`src/rtl/fpu_pkg.sv`:
```
// +--------------------------------------------------------------------+
// | fpu_pkg : format constants, status indices and FSM states for fpu  |
// | Rev 1.0                                                            |
// +--------------------------------------------------------------------+
`default_nettype none

package fpu_pkg;

  localparam int EXP_W  = 6;
  localparam int MANT_W = 25;
  localparam int BIAS   = 31;
  localparam int SIG_W  = MANT_W + 1;   // hidden bit + stored mantissa
  localparam int WRK_W  = SIG_W + 3;    // significand + guard/round/sticky
  localparam int LZC_W  = SIG_W + 1;    // significand + guard

  localparam int ST_EXACT     = 0;
  localparam int ST_OVERFLOW  = 1;
  localparam int ST_UNDERFLOW = 2;
  localparam int ST_INEXACT   = 3;

  typedef logic [2:0] state_t;

  localparam state_t S_LOAD  = 3'd0;
  localparam state_t S_ALIGN = 3'd1;
  localparam state_t S_ADD   = 3'd2;
  localparam state_t S_NORM  = 3'd3;
  localparam state_t S_ROUND = 3'd4;
  localparam state_t S_WRITE = 3'd5;

endpackage

`default_nettype wire

```
`src/rtl/fpu_lzc.sv`:
```
// +--------------------------------------------------------------------+
// | fpu_lzc : leading-zero count of the 27-bit significand+guard field |
// | Rev 1.0                                                            |
// +--------------------------------------------------------------------+
`default_nettype none

module fpu_lzc
  import fpu_pkg::*;
(
  input  logic [LZC_W-1:0] i_value,
  output logic [4:0]       o_count
);

  always_comb begin
    o_count = 5'(LZC_W);
    for (int i = 0; i < LZC_W; i++) begin
      if (i_value[i]) o_count = 5'(LZC_W - 1 - i);
    end
  end

endmodule

`default_nettype wire

```
`src/rtl/fpu.sv`:
```
// +--------------------------------------------------------------------+
// | fpu : six-cycle free-running adder/subtractor, custom 32-bit float |
// | Rev 1.0                                                            |
// +--------------------------------------------------------------------+
`default_nettype none

module fpu
  import fpu_pkg::*;
(
  input  logic        clock100KHz,
  input  logic        reset,
  input  logic [31:0] op_A_in,
  input  logic [31:0] op_B_in,
  output logic [31:0] data_out,
  output logic [3:0]  status_out
);

  state_t              r_state;
  logic [31:0]         r_op_a, r_op_b;
  logic [WRK_W-1:0]    r_big, r_small, r_norm;
  logic [WRK_W:0]      r_sum;
  logic signed [7:0]   r_exp;
  logic [MANT_W-1:0]   r_mant;
  logic                r_sign, r_sub, r_special, r_zero, r_inexact;

  logic [EXP_W-1:0]    w_exp_a, w_exp_b, w_exp_big, w_exp_small, w_diff;
  logic [SIG_W-1:0]    w_sig_a, w_sig_b, w_sig_big, w_sig_small;
  logic                w_a_big, w_lost, w_round_up;
  logic [WRK_W-1:0]    w_small_ext, w_shifted, w_aligned;
  logic [4:0]          w_lz;
  logic [SIG_W:0]      w_rounded;
  logic [31:0]         w_data;
  logic [3:0]          w_status;

  // Exponent zero flushes the operand to zero regardless of its mantissa.
  assign w_exp_a = r_op_a[30:25];
  assign w_exp_b = r_op_b[30:25];
  assign w_sig_a = (w_exp_a == '0) ? '0 : {1'b1, r_op_a[MANT_W-1:0]};
  assign w_sig_b = (w_exp_b == '0) ? '0 : {1'b1, r_op_b[MANT_W-1:0]};
  assign w_a_big = {w_exp_a, w_sig_a} >= {w_exp_b, w_sig_b};

  assign w_exp_big   = w_a_big ? w_exp_a : w_exp_b;
  assign w_exp_small = w_a_big ? w_exp_b : w_exp_a;
  assign w_sig_big   = w_a_big ? w_sig_a : w_sig_b;
  assign w_sig_small = w_a_big ? w_sig_b : w_sig_a;
  assign w_diff      = w_exp_big - w_exp_small;

  assign w_small_ext = {w_sig_small, 3'b000};
  assign w_shifted   = w_small_ext >> w_diff;
  assign w_lost      = |(w_small_ext & ~({WRK_W{1'b1}} << w_diff));

  always_comb begin
    w_aligned = {w_shifted[WRK_W-1:1], w_shifted[0] | w_lost};
    if (w_diff > 6'd27) w_aligned = {{(WRK_W-1){1'b0}}, |w_sig_small};
  end

  // Only sum[28:2] can carry leading zeros that matter; G/R/S ride along.
  fpu_lzc u_lzc (
    .i_value (r_sum[WRK_W-1:2]),
    .o_count (w_lz)
  );

  assign w_round_up = r_norm[2] & (r_norm[1] | r_norm[0] | r_norm[3]);
  assign w_rounded  = {1'b0, r_norm[WRK_W-1:3]} + (SIG_W + 1)'(w_round_up);

  always_comb begin
    w_data   = '0;
    w_status = '0;
    if (r_special || (!r_zero && r_exp >= 8'sd63)) begin
      w_data                = {r_sign, {EXP_W{1'b1}}, {MANT_W{1'b0}}};
      w_status[ST_OVERFLOW] = 1'b1;
    end else if (r_zero) begin
      w_status[ST_EXACT] = 1'b1;
    end else if (r_exp <= 8'sd0) begin
      w_status[ST_UNDERFLOW] = 1'b1;
    end else begin
      w_data = {r_sign, r_exp[EXP_W-1:0], r_mant};
      if (r_inexact) w_status[ST_INEXACT] = 1'b1;
      else           w_status[ST_EXACT]   = 1'b1;
    end
  end

  always_ff @(posedge clock100KHz or negedge reset) begin
    if (!reset) begin
      r_state    <= S_LOAD;
      r_op_a     <= '0;
      r_op_b     <= '0;
      r_big      <= '0;
      r_small    <= '0;
      r_sum      <= '0;
      r_norm     <= '0;
      r_exp      <= '0;
      r_mant     <= '0;
      r_sign     <= 1'b0;
      r_sub      <= 1'b0;
      r_special  <= 1'b0;
      r_zero     <= 1'b0;
      r_inexact  <= 1'b0;
      data_out   <= '0;
      status_out <= '0;
    end else begin
      case (r_state)
        S_LOAD: begin
          r_op_a  <= op_A_in;
          r_op_b  <= op_B_in;
          r_state <= S_ALIGN;
        end
        S_ALIGN: begin
          r_big     <= {w_sig_big, 3'b000};
          r_small   <= w_aligned;
          r_exp     <= $signed({2'b00, w_exp_big});
          r_sign    <= w_a_big ? r_op_a[31] : r_op_b[31];
          r_sub     <= r_op_a[31] ^ r_op_b[31];
          r_special <= (w_exp_a == {EXP_W{1'b1}}) || (w_exp_b == {EXP_W{1'b1}});
          r_state   <= S_ADD;
        end
        S_ADD: begin
          r_sum   <= r_sub ? ({1'b0, r_big} - {1'b0, r_small})
                           : ({1'b0, r_big} + {1'b0, r_small});
          r_state <= S_NORM;
        end
        S_NORM: begin
          r_zero <= (r_sum == '0);
          if (r_sum[WRK_W]) begin
            r_norm <= {r_sum[WRK_W:2], r_sum[1] | r_sum[0]};
            r_exp  <= r_exp + 8'sd1;
          end else begin
            r_norm <= r_sum[WRK_W-1:0] << w_lz;
            r_exp  <= r_exp - $signed({3'b000, w_lz});
          end
          r_state <= S_ROUND;
        end
        S_ROUND: begin
          r_inexact <= |r_norm[2:0];
          if (w_rounded[SIG_W]) begin
            r_mant <= w_rounded[MANT_W:1];
            r_exp  <= r_exp + 8'sd1;
          end else begin
            r_mant <= w_rounded[MANT_W-1:0];
          end
          r_state <= S_WRITE;
        end
        S_WRITE: begin
          data_out   <= w_data;
          status_out <= w_status;
          r_state    <= S_LOAD;
        end
        default: r_state <= S_LOAD;
      endcase
    end
  end

endmodule

`default_nettype wire

```
`config.mk`:
```
export PLATFORM = asap7
export DESIGN_NAME = fpu
export DESIGN_NICKNAME = d
export VERILOG_FILES = /design/src/rtl/fpu_pkg.sv /design/src/rtl/fpu_lzc.sv /design/src/rtl/fpu.sv
export SDC_FILE = /design/constraint.sdc
export NUM_CORES = 1
export LEC_CHECK = 0
export ABC_AREA = 1
export BUFFER_PORTS_ARGS = -buffer_cell BUFx2_ASAP7_75t_R
export CORE_MARGIN = 1
export CORE_UTILIZATION = 45
export CORNER = TC
export CTS_BUF_LIST = BUFx4_ASAP7_75t_R
export CTS_CLUSTER_SIZE = 16
export DETAILED_ROUTE_END_ITERATION = 6
export MAX_ROUTING_LAYER = M5
export PLACE_DENSITY = 0.67
export SLEW_MARGIN = 20
export SYNTH_ARGS = -nofsm -noshare
export SYNTH_HDL_FRONTEND = slang
export SYNTH_SLANG_ARGS = --single-unit
```
`constraint.sdc`:
```
# times in ps, capacitances in fF
create_clock -name clock100KHz -period 1368 [get_ports clock100KHz]
set_input_delay 0 -clock clock100KHz [delete_from_list [all_inputs] [get_ports clock100KHz]]
set_output_delay 0 -clock clock100KHz [all_outputs]
set_load 1 [all_outputs]
```
Word-level counts from Yosys, hierarchy flattened

Index checks and enable logic that the tools add are counted.

ROM bits: 0
Memories kept: 0
Output and inout port bits: 36
Latch bits: 0
Memory bits (writable): 0
Flip-flop bits (word level): 255

Divide/modulo/power cells: 0
Bitwise logic cells: 8
Shifts and indexed selects: 3
Eq/ne operators: 8
$add $sub $neg: 6
Multiply operators: 0
Reduce and logical (&&, ||, !) cells: 13
Mux-type cells: 55
Magnitude comparators: 4

Operators with widths:

| kind                  | count |
|---|---|
| $mux 26               | 4 |
| $mux 32               | 3 |
| $mux 5                | 16 |
| $mux 29               | 2 |
| $ge 32x32->1          | 1 |
| $mux 4                | 8 |
| $add 29x29->30        | 1 |
| $logic_not 30->1      | 1 |
| $mux 30               | 1 |
| $sub 29x29->30        | 1 |
| $and 29x29->29        | 1 |
| $not 29->29           | 1 |
| $reduce_or 29->1      | 1 |
| $shl 29x5->29         | 1 |
| $shl 29x6->29 const A | 1 |
| $shr 29x6->29         | 1 |
| $add 26x1->27         | 1 |
| $reduce_or 26->1      | 1 |
| $mux 25               | 1 |
| $pmux 8 s3            | 1 |
| $mux 8                | 2 |
| $pmux 3 s5            | 1 |
| $eq 6x6->1 const B    | 2 |
| $logic_not 6->1       | 2 |
| 23 further kinds      | 42 |

Logic depth before layout (Yosys ltp)

Gate-level depths: netlist (run 1).

Depth after elaboration: 30
Mapped depth: 27
Gate-level depth less buffers: 23

Hierarchy

From an unflattened synthesis (run 1), not the netlist that was laid out.

Cell total of the unflattened synthesis: 2614
Area total of the unflattened synthesis: 314.811 µm²

By module, submodules not included:

| module  | area each (µm²) | instances | cells each | sequential area each (µm²) |
|---|---|---|---|---|
| fpu     | 309.475         | 1         | 2553       | 96.665 |
| fpu_lzc | 5.336           | 1         | 61         | 0.000 |

Least setup slack after synthesis (run 1)

OpenSTA, ideal clock, no wires.

Kind: reg-to-reg
Start: register r_op_b[25]
End: register r_small[17]
Arrival time: 608.7 ps
Slack: 731.1 ps
Library setup time: 28.2 ps
Period minus slack after synthesis: 636.9 ps
Cell stages (with the launch flop): 23
Cell sequence: DFFASRHQNx1 > AND2x2 > BUFx3 > BUFx5 > AOI21x1 > XNOR2x2 > NAND2x1 > NOR2x1 > NAND2x1 > INVx1 > AOI21x1 > OAI21x1 > NAND2x1 > AOI21x1 > OAI21x1 > NOR2x2 > NOR2x1 > AO21x1 > BUFx2 > AND3x4 > INVx2 > OR3x1 > OAI21x1

Longest elaborated chain between the ends: 7
Elaborated cells between the ends (all ways): 10
Classes of those cells: add/sub (1); order compare (2); shift (1); mux (5); reduce/logical (1)

Ends and longest elaborated chain:

| element                                            | line                 | source |
|---|---|---|
| from (decl)                                        | fpu.sv:19            | `logic [31:0] r_op_a, r_op_b;` |
| from (signal assigned)                             | fpu.sv:105           | `r_op_b <= op_B_in;` |
| $logic_not 6->1                                    | fpu.sv:39            | `assign w_sig_b = (w_exp_b == '0) ? '0 : {1'b1, r_op_b[MANT_W-1:0]};` |
| $mux 26                                            | fpu.sv:39            |  |
| $ge 32x32->1                                       | fpu.sv:40            | `assign w_a_big = {w_exp_a, w_sig_a} >= {w_exp_b, w_sig_b};` |
| $mux 6 (on tied branches)                          | fpu.sv:42, fpu.sv:43 |  |
| $sub 6x6->6                                        | fpu.sv:46            | `assign w_diff = w_exp_big - w_exp_small;` |
| $shr 29x6->29 / $gt 6x5->1 (equally long branches) | fpu.sv:49, fpu.sv:54 |  |
| $mux 29 *                                          | fpu.sv:54            | `if (w_diff > 6'd27) w_aligned = {{(WRK_W-1){1'b0}}, \|w_sig_small};` |
| to (signal assigned)                               | fpu.sv:110           | `r_small <= w_aligned;` |
| to (decl)                                          | fpu.sv:20            | `logic [WRK_W-1:0] r_big, r_small, r_norm;` |

Mark *: on every way between the ends. The rest lies on a longest branch, timed or not.
A chain may end at the register's enable or synchronous reset.

Worst setup path in the final report (run 1)

Start: register r_op_a[26]
End: register r_small[2]

Longest elaborated chain between the ends: 7
Elaborated cells between the ends (all ways): 10
Classes of those cells: add/sub (1); order compare (2); shift (1); mux (5); reduce/logical (1)

Ends and longest elaborated chain:

| element                                            | line                 | source |
|---|---|---|
| from (decl)                                        | fpu.sv:19            |  |
| from (signal assigned)                             | fpu.sv:104           | `r_op_a <= op_A_in;` |
| $logic_not 6->1                                    | fpu.sv:38            | `assign w_sig_a = (w_exp_a == '0) ? '0 : {1'b1, r_op_a[MANT_W-1:0]};` |
| $mux 26                                            | fpu.sv:38            |  |
| $ge 32x32->1                                       | fpu.sv:40            |  |
| $mux 6 (on tied branches)                          | fpu.sv:42, fpu.sv:43 |  |
| $sub 6x6->6                                        | fpu.sv:46            |  |
| $shr 29x6->29 / $gt 6x5->1 (equally long branches) | fpu.sv:49, fpu.sv:54 |  |
| $mux 29 *                                          | fpu.sv:54            |  |

Marks and branches as above.

==> results of run 1 <==
-- cells by family after synthesis --
kind of cell,synth area share [%]
fa+ha+maj,0.512
compound gates,30.9
flops,29.8
xor+xnor,4.90
buf+inv,8.11
other cells,0.0135
simple gates,25.8
-- layout make-up --
| class | instances | area (um^2) |
|---|---|---|
| fillers | 3636 | 339 |
| multi-input cells | 1968 | 201 |
| clock buffers | 64 | 6.53 |
| clock inverters | 16 | 1.27 |
| inverters | 325 | 14.3 |
| flip-flops and latches | 255 | 96.7 |
| repair buffers | 507 | 37.9 |
| well taps | 248 | 7.23 |
| tie cells | 255 | 11.2 |
-- cells in the mapped netlist, types with 8 or more instances --
master         n  area share, %
AO32x1        38            1.4
AOI22x1       18           0.81
AND3x1        56            1.5
NOR3x1        13           0.64
XNOR2x2       28            1.4
INVx1        319            4.3
OA21x2        58            1.8
BUFx2        123            2.8
AO22x1        16           0.65
NAND2x1      227            6.1
OR3x1         32           0.86
BUFx3         18           0.49
AO21x1       329            8.9
AND2x2       109            2.9
MAJx2          8           0.32
AO221x1        9           0.40
DFFASRHQNx1  255             30
AOI21x1      243            8.7
OAI22x1       11           0.49
OAI21x1      199            7.2
OA211x2        9           0.32
NOR2x1       438             12
XOR2x2        70            3.5
OR2x2          9           0.24
-- timing repair --
item,in CTS,in global routing
endpoints found under the hold margin,173,2
hold buffers,377,1
setup endpoints to repair,0,0
-- registers in the layout (all words and copies together), names as in the netlist --
| register | flops |
|---|---|
| data_out | 32 |
| r_small | 29 |
| r_exp | 8 |
| status_out | 4 |
| r_norm | 29 |
| r_big | 26 |
| r_inexact | 1 |
| r_op_a | 32 |
| r_special | 1 |
| r_op_b | 32 |
| r_zero | 1 |
| r_sub | 1 |
| r_state | 3 |
| r_sum | 30 |
| r_mant | 25 |
| r_sign | 1 |
-- power by group through the flow --
stage	Combinational [mW]	Clock (mW)	Sequential, mW
after floorplan	0.560	0	0.341
after global placement	0.607	0	0.375
after detailed placement	0.612	0	0.376
after CTS	0.632	0.175	0.371
after global routing	0.666	0.184	0.376
final	0.636	0.174	0.371
-- final timing paths --
kind	start	to	slack, ps
max	r_op_a[26]	r_small[2]	413
min	op_B_in[25]	r_op_b[25]	7
max reg2reg	r_op_a[26]	r_small[2]	413
min reg2reg	r_mant[5]	r_mant[5]	57
max in group asynchronous	reset	r_op_b[31]	1181
min in group asynchronous	reset	r_mant[20]	17
-- layer usage --
metal  GRT usage (%)  up-vias  share of wire [%]
M7                 -        -                  0
M6                 -        0                  0
M5              3.75        0                4.4
M4              2.43      221                8.8
M3              26.9     1592                 53
M2              26.1    14500                 34
M1                 -     9958                  -
-- critical path: stages (launching register included) --
cell and delay [ps]:
DFFASRHQNx1 82, AND2x2 90, AOI21x1 52, INVx1 41, NOR2x1 25, INVx1 19, OAI21x1 14, AOI21x1 16
OAI21x1 14, AOI21x1 70, OAI21x1 35, BUFx3 79, NAND2x1 40, AOI21x1 18, NOR2x1 101, AND3x1 55
AOI21x1 16, NOR2x1 28, AND2x2 29, AO21x1 20, NOR2x1 14, OAI22x1 17
==> summary.md, run 1 <==
| Metric | Value |
|---|---|
| Outcome | `finished clean` |
| Nets | `approximately 3400` |
| Final core utilization | `52.6%` |
| Hold depth | `7` |
| Via count | `between 20000 and 30000` |
| Placed Area | `between 300 and 400 um^2` |
| Fin worst setup slack | `413 ps` |
| Synthesis warning total | `1` |
| Total power | `about 1.2 mW` |
| Final Wtd Congestion | `between 0.7 and 0.8` |
| Hold Crit Class | `in2reg` |
| FMAX | `1050 MHz` |
| CTS H-Tree Depth | `2` |
| Starting density of the core | `45.3%` |
| Clock tree buffer depth | `3` |
| WP data arrival | `between 1000 and 1500 ps` |
| Diode count | `0` |
| Maximum vdd ir drop | `approximately 1500 uV` |
| First-pass GRT wire length | `between 10000 and 15000 um` |
| Routed Antenna Nets | `0` |
| Final worst-path cycle share | `69.8%` |
| # port buffers | `just over 100` |
| Synth Instances | `2700` |
| Worst Tran Pin Value | `approximately 240 ps` |
| I/O pins | `102` |
| Area grow syn2layout | `16.0%` |
| Min Tclk post-route | `955 ps` |
| Worst-case reg-to-reg path depth | `21` |
| Clock root cell | `BUFx4` |
| CTS tree | `done` |
| Synthesized area per cell | `between 0.1 and 0.15 um^2` |
| RSZ-0062 raised after global routing | `no` |
| Switch share | `about 44%` |
| Core ar. | `716 um^2` |
| Post-synth ARST share | `between 90% and 100%` |
| Crit path required time | `1445 ps` |
| Post-CTS Setup Inserts | `0` |
| Post-place setup slack | `about 440 ps` |
| M3 routed WL | `around 4500 um` |
| Leak Pwr | `252 nW` |
| Flop pwr share | `about a third` |
| Largest net degree at the start of global routing | `110` |
| TNS Setup | `0 ps` |
| Share of cells above drive strength 1 | `26.5%` |
| Main synth FF type | `DFFASRHQNx1` |
| Max Slew Vio Count | `0` |
| Most frequent cells in the layout | `477 x BUFx2, 438 x NOR2x1, 329 x AO21x1, 318 x INVx1` |
| Clock power frac | `14.7%` |
| Overflow left after global routing | `0` |
| Finished Layout Cells | `between 3000 and 4000` |
| Die area | `~830 um^2` |
| Crit end category | `flop` |
| Total wire length | `8550 um` |
| Rel. slew slack | `about a quarter` |
| Placed cells | `around 3200` |
| Clk_skew | `9.70 ps` |
| Core Rows | `99` |
| Startpoint types | `flop` |
| Hold Violations, Final | `0` |
| CTS clk-pin slew, worst paths | `19 ps` |
| Logic gate share of total power | `between 50% and 60%` |
| Max Fanout on Critical Path | `62` |
| Dpl hpwl | `slightly above 6000 um` |
| Post-DR wirelength/cell | `between 2 and 2.5 um` |
| Sw power | `0.522 mW` |
| Worst-Skew Late Latency | `around 110 ps` |
| Seq/Total Area, Yosys | `29.8%` |
| Detail Route M4 WL | `755 um` |
| Distinct cells, synth | `45` |
| Vias/cell | `a little over 7` |
| Number of DRC markers in iteration 0 | `roughly 490` |
| All-layer global routing usage | `~16%` |
| Cell area after synthesis | `324 um^2` |
| #FFs+latches synth | `roughly 260` |
| PwrDens | `approximately 3100 nW/um^2` |
| Cell Int Power | `0.659 mW` |
| WS Path Type | `reg2reg` |
| Die X | `between 20 and 30 um` |
| Max-Cap Viols | `0` |
| DRC viols | `0` |
| Pre-antenna DRT Iters | `4` |
| Cell area after layout | `around 380 um^2` |
| M2 WL | `slightly below 3000 um` |
| Cts bufs inserted | `45` |
| Die height | `about 29 um` |
| Most common cell after layout, fill and taps aside | `BUFx2` |
| CTS sink count | `around 260` |
| Hold WS | `between 7 and 8 ps` |
| Number of global-route vias before repair | `approximately 24000` |
| Setup-failing EPs final | `0` |
Note: power is estimated with default switching activity, not from simulation.
==> run 2, diff against run 1 <==
Settings changed: PLACE_DENSITY 0.67 to 0.7.
Clock period 1368 ps to 849 ps, I/O delays scaled along.
==> summary.md, run 2 (synthesized netlist as in run 1, its figures left out) <==
| Metric | Value |
|---|---|
| Outcome | `finished clean` |
| Post-CTS Setup Inserts | `0 (unchanged)` |
| Rel. slew slack | `15.6% (-9.8 points)` |
| Largest net degree at the start of global routing | `117 (+6.4%)` |
| Clk_skew | `11.4 ps (+1.71 ps)` |
| Worst path buffer plus inverter count | `3 (unchanged)` |
| Die height | `28.9 um (unchanged)` |
| Worst-path cell chain | `NAND2x2, NOR2x2, AOI21x1, XOR2x2, NOR2x1, NAND2x1, INVx1, AND3x4, INVx1, OAI21x1, BUFx6f, AND2x2, NOR2x1, AND2x2, AO21x1, AO21x1, NAND2x1, OAI21x1, AND2x2, AO21x1, OAI22x1` |
| Area grow syn2layout | `16.4%` |
| All-layer global routing usage | `15.8% (-0.13 points)` |
| Pre-antenna DRT Iters | `4 (unchanged)` |
| Setup-failing EPs final | `0 (unchanged)` |
| Routed Antenna Nets | `0 (unchanged)` |
| Delay-heaviest family, CP | `simple AND/OR/NAND/NOR gates` |
| Overflow left after global routing | `0 (unchanged)` |
| CTS tree | `done` |
| DRC viols | `0 (unchanged)` |
| Crit end category | `flop` |
| Diode count | `0 (unchanged)` |
| Final worst-path cycle share | `94.2% (+24 points)` |
| Die area | `832 um^2 (unchanged)` |
| Number of DRC markers in iteration 0 | `577 (+19%)` |
| Startpoint types | `flop` |
| Final Wtd Congestion | `0.712 (+1.2%)` |
| First-pass GRT wire length | `13000 um (about the same)` |
| Cts bufs inserted | `47 (+4.4%)` |
| Die X | `28.9 um (unchanged)` |
| Leak Pwr | `253 nW (+0.23%)` |
| CTS sink count | `255 (unchanged)` |
| Dpl hpwl | `6110 um (-0.76%)` |
| TNS Setup | `0 ps (unchanged)` |
| Nets | `3439 (+0.38%)` |
| Hold Crit Class | `in2reg` |
| Placed Area | `341 um^2 (+0.28%)` |
| Clock tree buffer depth | `3 (unchanged)` |
| Worst path max stage delay | `90 ps (-12 ps)` |
| # port buffers | `101 (unchanged)` |
| FMAX | `1250 MHz (+19%)` |
| Via count | `26500 (+1.1%)` |
| Core ar. | `716 um^2 (unchanged)` |
| CTS H-Tree Depth | `2 (unchanged)` |
| Most common cell after layout, fill and taps aside | `BUFx2` |
| WP data arrival | `878 ps (-154 ps)` |
| I/O pins | `102 (unchanged)` |
| Worst Tran Pin Value | `270 ps (+31.2 ps)` |
| Starting density of the core | `45.3% (unchanged)` |
| Total wire length | `8450 um (-1.2%)` |
| Share of cells above drive strength 1 | `26.8% (+0.27 points)` |
| Most frequent cells in the layout | `484 x BUFx2, 438 x NOR2x1, 329 x AO21x1, 317 x INVx1` |
| Max Fanout on Critical Path | `55 (-11%)` |
| Worst-Skew Late Latency | `110 ps (+3 ps)` |
| Crit path required time | `927 ps (-518 ps)` |
| Hold Violations, Final | `0 (unchanged)` |
| Cell area after layout | `378 um^2 (+0.33%)` |
| RSZ-0062 raised after global routing | `no` |
| Largest registers | `data_out (32), r_op_a (32), r_op_b (32)` |
| Max-Cap Viols | `0 (unchanged)` |
| CP max stage cell | `DFFASRHQNx1` |
| Post-DR wirelength/cell | `2.31 um (-1.5%)` |
| Max Slew Vio Count | `0 (unchanged)` |
| Maximum vdd ir drop | `2570 uV (+77%)` |
| CTS clk-pin slew, worst paths | `18 ps (about the same)` |
| Min Tclk post-route | `800 ps (-155 ps)` |
| Clock root cell | `BUFx4` |
| PwrDens | `5040 nW/um^2 (+61%)` |
| Hold Buf Count CTS | `382 (+1.3%)` |
| Vias/cell | `7.27 (+0.76%)` |
| Core Rows | `99 (unchanged)` |
| Fillers | `3473 (-4.5%)` |
| WS Path Type | `reg2reg` |
| Number of global-route vias before repair | `24100 (+0.42%)` |
==> run 2: per-stage QoR <==
| stage | util, % | cells | total power [mW] | setup WS [ps] | hold WS [ps] |
|---|---|---|---|---|---|
| CTS | 52.7 | 3646 | 1.89 | 80.1 | 0.178 |
| global placement | 47.7 | 3184 | 1.58 | 93.2 | 24.6 |
| global route | 52.8 | 3649 | 1.97 | 33.8 | 0.320 |
| finish | 52.8 | 3649 | 1.90 | 49.2 | 7.58 |
| detailed placement | 47.7 | 3184 | 1.59 | 83.5 | 24.9 |
| floorplan | - | 2954 | 1.45 | 212 | -21.2 |
==> run 2: final cells by class <==
class / instances / area, um^2 / area share [%]
inverters: 325 / 14.3 / 3.80
clock buffers: 60 / 6.12 / 1.62
clock inverters: 20 / 2.03 / 0.537
flip-flops and latches: 255 / 96.7 / 25.6
multi-input cells: 1968 / 201 / 53.3
repair buffers: 518 / 38.7 / 10.3
tie cells: 255 / 11.2 / 2.95
well taps: 248 / 7.23 / 1.91
==> run 2: tightest hold or removal path, stage by stage <==
cell and delay (ps):
BUFx2 15, BUFx2 17, BUFx2 17, BUFx2 18, BUFx2 20, AO21x1 21, BUFx2 18
==> run 2: power by group <==
group	switching, mW	internal, mW	leakage [nW]	total [mW]
Clock	0.145	0.133	8.57	0.278
Combinational	0.569	0.457	199	1.03
Sequential	0.131	0.467	45.0	0.598
Total	0.845	1.06	253	1.90
==> run 2: layer usage <==
metal	GRT usage [%]	wire length, um	share of wire (%)	vias up
M3	26.8	4460	53	1712
M2	26.6	2890	34	14600
M5	2.91	289	3.4	0
M7	-	0	0	-
M6	-	0	0	0
M4	2.19	810	9.6	195
M1	-	-	-	9981
==> run 2: final timing paths <==
kind,start,to,slack (ps),depth (start not counted)
max,r_op_b[29],r_small[13],49,21
min,op_B_in[28],r_op_b[28],8,7
max reg2reg,r_op_b[29],r_small[13],49,21
min reg2reg,r_mant[8],r_mant[8],56,1
max in group asynchronous,reset,r_op_b[31],661,8
min in group asynchronous,reset,data_out[3],13,7
